==> config.mk <==
export PLATFORM = asap7
export DESIGN_NAME = div_seq_flat
export DESIGN_NICKNAME = d
export VERILOG_FILES = /design/src/rtl/div_seq_if.sv /design/src/rtl/div_seq.sv /design/src/flat_wrapper.sv
export SDC_FILE = /design/constraint.sdc
export NUM_CORES = 1
export LEC_CHECK = 0
export BUFFER_PORTS_ARGS = -buffer_cell BUFx2_ASAP7_75t_R
export CAP_MARGIN = 20
export CORE_UTILIZATION = 62
export CORNER = WC
export DETAILED_ROUTE_END_ITERATION = 16
export PLACE_DENSITY = 0.84
export SYNTH_ARGS = -nofsm -noshare
export SYNTH_HDL_FRONTEND = slang
export SYNTH_SLANG_ARGS = --single-unit
==> constraint.sdc <==
# times in ps, capacitances in fF
create_clock -name clk -period 1330 [get_ports clk]
set_input_delay 66.5 -clock clk [delete_from_list [all_inputs] [get_ports clk]]
set_output_delay 66.5 -clock clk [all_outputs]
set_load 2 [all_outputs]
==> src/rtl/div_seq_if.sv <==
// Handshake and data bundle between the EX stage and the iterative divider.
//   master : EX side, drives the operands, start and annul, observes results.
//   slave  : divider side.
// Signals:
//   signed_div_i  1 = DIV (signed), 0 = DIVU
//   opdata1_i     dividend
//   opdata2_i     divisor
//   start_i       divide request, held by EX until ready_o is seen
//   annul_i       flush of the in-flight divide
//   result_o      {remainder, quotient}, valid while ready_o = 1
//   ready_o       result valid
//   stallreq_o    combinational pipeline stall request
interface div_seq_if #(
  parameter int unsigned DATA_W = 32
);
  logic                  signed_div_i;
  logic [DATA_W-1:0]     opdata1_i;
  logic [DATA_W-1:0]     opdata2_i;
  logic                  start_i;
  logic                  annul_i;
  logic [2*DATA_W-1:0]   result_o;
  logic                  ready_o;
  logic                  stallreq_o;

  modport master (
    output signed_div_i, opdata1_i, opdata2_i, start_i, annul_i,
    input  result_o, ready_o, stallreq_o
  );

  modport slave (
    input  signed_div_i, opdata1_i, opdata2_i, start_i, annul_i,
    output result_o, ready_o, stallreq_o
  );
endinterface

==> src/rtl/div_seq.sv <==
// Multi-cycle restoring divider beside the EX stage. One subtract/shift step per
// cycle; DATA_W steps per divide, plus a one-cycle fast path for a zero divisor.
// Ports:
//   clk     clock, rising edge
//   rst     synchronous active-high reset
//   div_if  slave side of div_seq_if (operands, start/annul, result/ready/stall)
module div_seq #(
  parameter int unsigned DATA_W = 32,
  parameter int unsigned CNT_W  = 6
) (
  input logic       clk,
  input logic       rst,
  div_seq_if.slave  div_if
);

  typedef enum logic [1:0] {StFree, StByZero, StOn, StEnd} state_e;

  localparam logic [CNT_W-1:0] LastCnt = CNT_W'(DATA_W - 1);

  state_e              state_q, state_d;
  logic [CNT_W-1:0]    cnt_q, cnt_d;
  logic [DATA_W-1:0]   rem_q, rem_d;
  logic [DATA_W-1:0]   quo_q, quo_d;      // holds the dividend, quotient bits shift in
  logic [DATA_W-1:0]   divisor_q, divisor_d;
  logic                dvd_neg_q, dvd_neg_d;
  logic                dvs_neg_q, dvs_neg_d;
  logic                signed_q, signed_d;
  logic [2*DATA_W-1:0] result_q, result_d;

  logic [DATA_W-1:0]   op1_mag, op2_mag;
  logic [DATA_W:0]     rem_sh, trial;
  logic [DATA_W-1:0]   rem_step, quo_step;
  logic [DATA_W-1:0]   quo_fix, rem_fix;

  // Operand magnitudes; only signed operands with the MSB set are negated.
  always_comb begin
    op1_mag = (div_if.signed_div_i && div_if.opdata1_i[DATA_W-1]) ?
              (~div_if.opdata1_i + DATA_W'(1)) : div_if.opdata1_i;
    op2_mag = (div_if.signed_div_i && div_if.opdata2_i[DATA_W-1]) ?
              (~div_if.opdata2_i + DATA_W'(1)) : div_if.opdata2_i;
  end

  // One restoring step. rem < divisor, so the shifted remainder fits DATA_W+1
  // bits and the trial MSB is its sign.
  always_comb begin
    rem_sh   = {rem_q, quo_q[DATA_W-1]};
    trial    = rem_sh - {1'b0, divisor_q};
    rem_step = trial[DATA_W] ? rem_sh[DATA_W-1:0] : trial[DATA_W-1:0];
    quo_step = {quo_q[DATA_W-2:0], ~trial[DATA_W]};
    quo_fix  = (signed_q && (dvd_neg_q ^ dvs_neg_q)) ? (~quo_step + DATA_W'(1)) : quo_step;
    rem_fix  = (signed_q && dvd_neg_q) ? (~rem_step + DATA_W'(1)) : rem_step;
  end

  always_comb begin
    state_d   = state_q;
    cnt_d     = cnt_q;
    rem_d     = rem_q;
    quo_d     = quo_q;
    divisor_d = divisor_q;
    dvd_neg_d = dvd_neg_q;
    dvs_neg_d = dvs_neg_q;
    signed_d  = signed_q;
    result_d  = result_q;

    unique case (state_q)
      StFree: begin
        if (div_if.start_i && !div_if.annul_i) begin
          if (div_if.opdata2_i == '0) begin
            state_d = StByZero;
          end else begin
            state_d   = StOn;
            rem_d     = '0;
            quo_d     = op1_mag;
            divisor_d = op2_mag;
            dvd_neg_d = div_if.signed_div_i & div_if.opdata1_i[DATA_W-1];
            dvs_neg_d = div_if.signed_div_i & div_if.opdata2_i[DATA_W-1];
            signed_d  = div_if.signed_div_i;
            cnt_d     = '0;
          end
        end
      end
      StByZero: begin
        result_d = '0;
        state_d  = StEnd;
      end
      StOn: begin
        if (div_if.annul_i) begin
          state_d = StFree;
        end else begin
          rem_d = rem_step;
          quo_d = quo_step;
          cnt_d = cnt_q + CNT_W'(1);
          if (cnt_q == LastCnt) begin
            result_d = {rem_fix, quo_fix};
            state_d  = StEnd;
          end
        end
      end
      StEnd: begin
        if (!div_if.start_i || div_if.annul_i) begin
          state_d  = StFree;
          result_d = '0;
        end
      end
      default: state_d = StFree;
    endcase
  end

  always_ff @(posedge clk) begin
    if (rst) begin
      state_q   <= StFree;
      cnt_q     <= '0;
      rem_q     <= '0;
      quo_q     <= '0;
      divisor_q <= '0;
      dvd_neg_q <= 1'b0;
      dvs_neg_q <= 1'b0;
      signed_q  <= 1'b0;
      result_q  <= '0;
    end else begin
      state_q   <= state_d;
      cnt_q     <= cnt_d;
      rem_q     <= rem_d;
      quo_q     <= quo_d;
      divisor_q <= divisor_d;
      dvd_neg_q <= dvd_neg_d;
      dvs_neg_q <= dvs_neg_d;
      signed_q  <= signed_d;
      result_q  <= result_d;
    end
  end

  assign div_if.result_o   = result_q;
  assign div_if.ready_o    = (state_q == StEnd);
  // Drops in the END cycle so EX consumes the result while ready_o is high.
  assign div_if.stallreq_o = ~rst & div_if.start_i & ~div_if.annul_i & (state_q != StEnd);

endmodule
==> src/flat_wrapper.sv <==
// flat-port wrapper written by rule: the top's interface ports become plain ports
module div_seq_flat 
#(
  parameter int unsigned DATA_W = 32,
  parameter int unsigned CNT_W  = 6
)
  (clk, rst, div_if_signed_div_i, div_if_opdata1_i, div_if_opdata2_i, div_if_start_i, div_if_annul_i, div_if_result_o, div_if_ready_o, div_if_stallreq_o);
  div_seq_if #(.DATA_W(DATA_W)) div_if_i ();
  input logic clk;
  input logic rst;
  input wire logic [$bits(div_if_i.signed_div_i)-1:0] div_if_signed_div_i;
  input wire logic [$bits(div_if_i.opdata1_i)-1:0] div_if_opdata1_i;
  input wire logic [$bits(div_if_i.opdata2_i)-1:0] div_if_opdata2_i;
  input wire logic [$bits(div_if_i.start_i)-1:0] div_if_start_i;
  input wire logic [$bits(div_if_i.annul_i)-1:0] div_if_annul_i;
  output wire logic [$bits(div_if_i.result_o)-1:0] div_if_result_o;
  output wire logic [$bits(div_if_i.ready_o)-1:0] div_if_ready_o;
  output wire logic [$bits(div_if_i.stallreq_o)-1:0] div_if_stallreq_o;
  assign div_if_i.signed_div_i = div_if_signed_div_i;
  assign div_if_i.opdata1_i = div_if_opdata1_i;
  assign div_if_i.opdata2_i = div_if_opdata2_i;
  assign div_if_i.start_i = div_if_start_i;
  assign div_if_i.annul_i = div_if_annul_i;
  assign div_if_result_o = div_if_i.result_o;
  assign div_if_ready_o = div_if_i.ready_o;
  assign div_if_stallreq_o = div_if_i.stallreq_o;
  div_seq #(.DATA_W(DATA_W), .CNT_W(CNT_W)) u_core (.clk(clk), .rst(rst), .div_if(div_if_i));
endmodule
======== After elaboration in Yosys (flattened, before gate mapping) ========
Index checks and enable logic that the tools add are counted.
cells by class
  add/subtract/negate cells ............... 6
  equality and inequality tests ........... 11
  muxes and demuxes ....................... 27
  bitwise logic cells ..................... 14
  reductions and logical operators ........ 16
operators by type and width
  cell                                                             number
  32-bit two-way mux                                               11
  64-bit two-way mux                                               3
  64-bit case mux with 3 select lines                              1
  32-bit by 1-bit adder with 32-bit output, second input constant  4
  32-bit inverter                                                  4
  32-bit case mux with 2 select lines                              2
  33-bit by 32-bit subtractor with 33-bit output                   1
  32-bit logical NOT                                               1
  6-bit two-way mux                                                3
  6-bit case mux with 2 select lines                               1
  2-bit two-way mux                                                5
  2-bit case mux with 4 select lines                               1
  4-bit AND reduction                                              2
  6-bit by 1-bit adder with 6-bit output, second input constant    1
  6-bit by 5-bit == test with 1-bit output, second input constant  1
  2-bit by 1-bit != test with 1-bit output, second input constant  3
  2-bit != test, second input constant                             3
  3-bit AND reduction                                              2
  1-bit bitwise AND                                                5
  1-bit logical AND                                                5
  2-bit == test, second input constant                             2
  1-bit inverter                                                   4
  3-bit by 2-bit != test with 1-bit output, second input constant  1
  3-bit nonzero test                                               1
  6 further kinds                                                  7
word-level totals
  register bits ........................... 171
  bits of input ports ..................... 69
  output and inout port bits .............. 66
  logic and storage cells ................. 83

======== Depth between registers and ports, before layout ========
  depth in word-level cells ............... 8
  mapped depth ............................ 20
  gate-level depth less buffers ........... 16

======== Least setup slack after synthesis ========
No wires, ideal clock.
  path kind ............................... reg-to-reg
  start point ............................. register u_core.quo_q[31]
  end point ............................... register u_core.result_q[56] (netlist: u_core.div_if.result_o[56])
  data arrival time ....................... 1015.8 ps
  data required time ...................... 1321.5 ps
  slack ................................... 305.7 ps
  cell stages (with the launch flop) ...... 21
  clock period less this slack ............ 1024.3 ps
  cells stage by stage .................... DFFHQNx1 INVx1 NOR2x1 FAx1 MAJx2 MAJx2 AO21x1 AND3x1 OA21x2 BUFx3 AO21x1 BUFx3 BUFx3 AOI21x1 NAND2x1 AND4x1 AND5x1 AO21x1 XNOR2x2 AO32x1 BUFx2
between the ends
  longest elaborated chain between the ends .. 8
RTL lines
  element                                         line            text
  start, declared                                 div_seq.sv:23   logic [DATA_W-1:0] quo_q, quo_d;
  start signal, assigned                          div_seq.sv:124  quo_q <= quo_d;
  33-bit by 32-bit subtractor with 33-bit output  div_seq.sv:47   trial = rem_sh - {1'b0, divisor_q};
  32-bit two-way mux (*)                          div_seq.sv:48   rem_step = trial[DATA_W] ? rem_sh[DATA_W-1:0] : trial[DATA_W-1:0];
  32-bit inverter                                 div_seq.sv:51   rem_fix = (signed_q && dvd_neg_q) ? (~rem_step + DATA_W'(1)) : rem_step;
  32-bit by 1-bit adder with 32-bit output        div_seq.sv:51
  32-bit two-way mux (*)                          div_seq.sv:51
  64-bit two-way mux (*)                          div_seq.sv:93   if (cnt_q == LastCnt) begin
  64-bit two-way mux (*)                          div_seq.sv:87   if (div_if.annul_i) begin
  64-bit case mux with 3 select lines (*)         div_seq.sv:65   unique case (state_q)
  end signal, assigned                            div_seq.sv:129  result_q <= result_d;
  end, declared                                   div_seq.sv:28   logic [2*DATA_W-1:0] result_q, result_d;
Every way passes the cells marked *; elsewhere a longest branch is shown, timed or not. The select of a mux whose other input is x is not followed.
A chain may end at the register's enable or synchronous reset.

======== Worst setup path in the final report ========
Ends and elaborated chain as after synthesis.

==> impl_metrics.toml <==
[placement]
dpl_cell_area_um2 = 219
place.gp.congestion = 0.607
pre_cts_ws_ps = 193
placedCellCount = 1950
dpl.hpwl_mm = 3.71
portBuffers = 134

[sta]
worst_pin_slew_ps = 284
maxSlewHeadroom = 0.111
slew_violations = 0
rsz0062_at_grt = "no"
setup_tns_ps = 0
hold_viol = 0
period_minus_slack_ps = 1158
setup_viol = 0
layout_setup_ws_ps = 172
fmax_mhz = 864
finClkSkew_ps = 9.90
period_share = 0.871

[flow_run]
maxCapViolCount = 0

[worst_setup_path]
worstPathMaxFanout = 32
criticalPathCategory = "reg -> reg"
r2r_slack_ps = 172
rr_endpoint = "u_core.div_if.result_o[56]"
worstPathArrival_ps = 1279
rr_worst_depth = 16
crit_path_start_kind = "flip-flop"
cp-end-kind = "flip-flop"
cp.required_ps = 1451
reg2reg_from = "u_core.quo_q[31]"

[clock_network]
clock_tree.root_cell = "BUFx4"
cts.sinks = 171
cts_resized = 0
clockBufferDepth = 2
cts_tree = "done"
path_clk_slew_ps = 31
cts_inserted_buffers = 17
htree_levels = 4
insertion_delay_ps = 132

[floorplanning]
dieWidth_um = 20.7
num_io_pins = 135
initial_core_util = 0.624
die_y_um = 20.7
core_area_um2 = 348
rows = 69
fp.dieArea_um2 = 429

[synthesis]
ys_types = 40
ys_ff_latch = 171
synth_ff_type = "DFFHQNx1"
avgSynthCellArea_um2 = 0.118
synthesis.instances = 1843
yosysWarnings = 1
syn_nets = 1913
yosysSeqAreaShare = 0.229
synth-async-reset-ratio = 0
synth_area_um2 = 217

[global_route]
grt.total_usage = 0.134
gr-total-overflow = 0
grt_pass1_wl_mm = 7.51
grt_max_degree = 94
grt_pass1_vias = 14500

[final_layout]
layout_common_cells = "DFFHQNx1 (170), NAND2x1 (148), AND2x2 (147), BUFx2 (143), INVx1 (136)"
fill_cells = 1845
final_common_cell = "DFFHQNx1"
final_area_um2 = 226
nets = 1903
area_growth_pct = 4.04
final_cells = 1984
drive_gt1_frac = 0.435
antenna_cells = 0

[route]
routedWlPerCell_um = 2.45
drc = 0
ant_nets = 0
drt_pre_antenna_iters = 4
drt_wl_total_mm = 4.85
first_iter_violations = 446
via_per_inst = 8.48
vias = 16800

[pwr]
power_mw = 0.354
p_leak_nw = 3150
peakVddDrop_mv = 0.874
power_density_nw_per_um2 = 1560

[hold_path]
min_path_type = "in -> reg"
min_path_cells = 2
min_from = "div_if_signed_div_i"
worstHoldEndpoint = "u_core.signed_q"

[run_status]
status = "complete, no violations"
==> metrics by stage <==
stage | util | hold WS, ps
2_1_floorplan | - | 74.3
3_3_place_gp | 0.630 | 81.7
3_5_place_dp | 0.630 | 82.5
4_1_cts | 0.650 | 8.81
5_1_grt | 0.650 | 3.96
6_report | 0.650 | 6.33
==> worst max-delay path by stage <==
stage | startpoint | end | slack [ps] | depth (start not counted)
6_report | u_core.quo_q[31] | u_core.div_if.result_o[56] | 172 | 16
5_1_grt | u_core.quo_q[31] | u_core.div_if.result_o[56] | 149 | 16
4_1_cts | u_core.quo_q[31] | u_core.div_if.result_o[56] | 186 | 16
3_5_place_dp | u_core.quo_q[31] | u_core.div_if.result_o[62] | 193 | 16
3_3_place_gp | u_core.quo_q[31] | u_core.div_if.result_o[62] | 214 | 16
2_1_floorplan | u_core.quo_q[31] | u_core.div_if.result_o[56] | 306 | 20
==> flip-flops by register name, summed over array words and instances, names as in the netlist <==
register,count
u_core.state_q,2
u_core.divisor_q,32
u_core.div_if.result_o,64
u_core.rem_q,32
u_core.dvd_neg_q,1
u_core.signed_q,1
u_core.cnt_q,6
u_core.dvs_neg_q,1
u_core.quo_q,32
==> kinds of logic after synthesis <==
logic type,after synthesis,synth area share
AOI/OAI and AO/OA,516,0.274
xor gates and xnor gates,162,0.120
adders and majority gates,11,0.00698
buffers and inverters,313,0.0869
DFF,171,0.229
and+or+nand+nor,670,0.284
==> metal layers <==
metal  wire [um]  track usage  part of all wire
M7             0            0                 0
M6             0            0                 0
M5            89       0.0218             0.018
M4           680       0.0378              0.14
M3          2160        0.241              0.45
M2          1920        0.353              0.40
==> power breakdown <==
part           total (mW)  internal (mW)  switching, mW
combinational       0.111         0.0542         0.0547
clock               0.109         0.0545         0.0540
sequential          0.134          0.126        0.00771
==> repair_timing <==
| action | in CTS | in global routing |
|---|---|---|
| setup buffers | 0 | 0 |
| hold endpoints to repair | 8 | 0 |
| hold buffers | 2 | 0 |
==> critical path, stage by stage, from the launching register on <==
cell	delay [ps]
DFFHQNx1	111
INVx1	41
NOR2x1	29
FAx1	44
MAJx2	58
MAJx2	46
AO21x1	54
AND3x1	53
OAI21x1	79
OA21x2	100
XNOR2x2	135
NAND2x1	82
AND2x2	50
AND5x1	96
AO21x1	59
XNOR2x2	59
AO32x1	45
==> final cells by class <==
| cell class | count | area (um^2) | area share |
|---|---|---|---|
| Clock inverter | 12 | 2.76 | 0.0122 |
| Tap cell | 138 | 4.02 | 0.0178 |
| Timing Repair Buffer | 146 | 10.8 | 0.0477 |
| Sequential cell | 171 | 49.9 | 0.221 |
| Clock buffer | 20 | 3.99 | 0.0177 |
| Multi-Input combinational cell | 1359 | 149 | 0.657 |
| Inverter | 138 | 6.09 | 0.0269 |
==> synthesized netlist by cell type, types with 8 or more instances <==
library cell | instances | area, um^2
MAJx2 | 10 | 1.31
OA31x2 | 8 | 1.75
OR4x1 | 19 | 1.94
NAND2x1 | 148 | 12.9
OR2x2 | 45 | 3.94
OA211x2 | 99 | 11.5
AO22x1 | 28 | 3.67
XNOR2x2 | 101 | 16.2
AND3x1 | 83 | 7.26
OAI21x1 | 28 | 3.27
OR3x1 | 79 | 6.91
NAND3x1 | 17 | 2.73
AND5x1 | 11 | 1.28
BUFx2 | 169 | 12.3
XOR2x2 | 60 | 9.62
INVx1 | 138 | 6.04
NOR2x1 | 75 | 6.56
AO221x1 | 16 | 2.33
DFFHQNx1 | 171 | 49.9
AO21x1 | 98 | 8.57
AND4x1 | 30 | 3.06
OA21x2 | 134 | 13.7
AO32x1 | 40 | 4.67
AND2x2 | 147 | 12.9
AOI21x1 | 33 | 3.85
(Power assumes the default switching activity.)
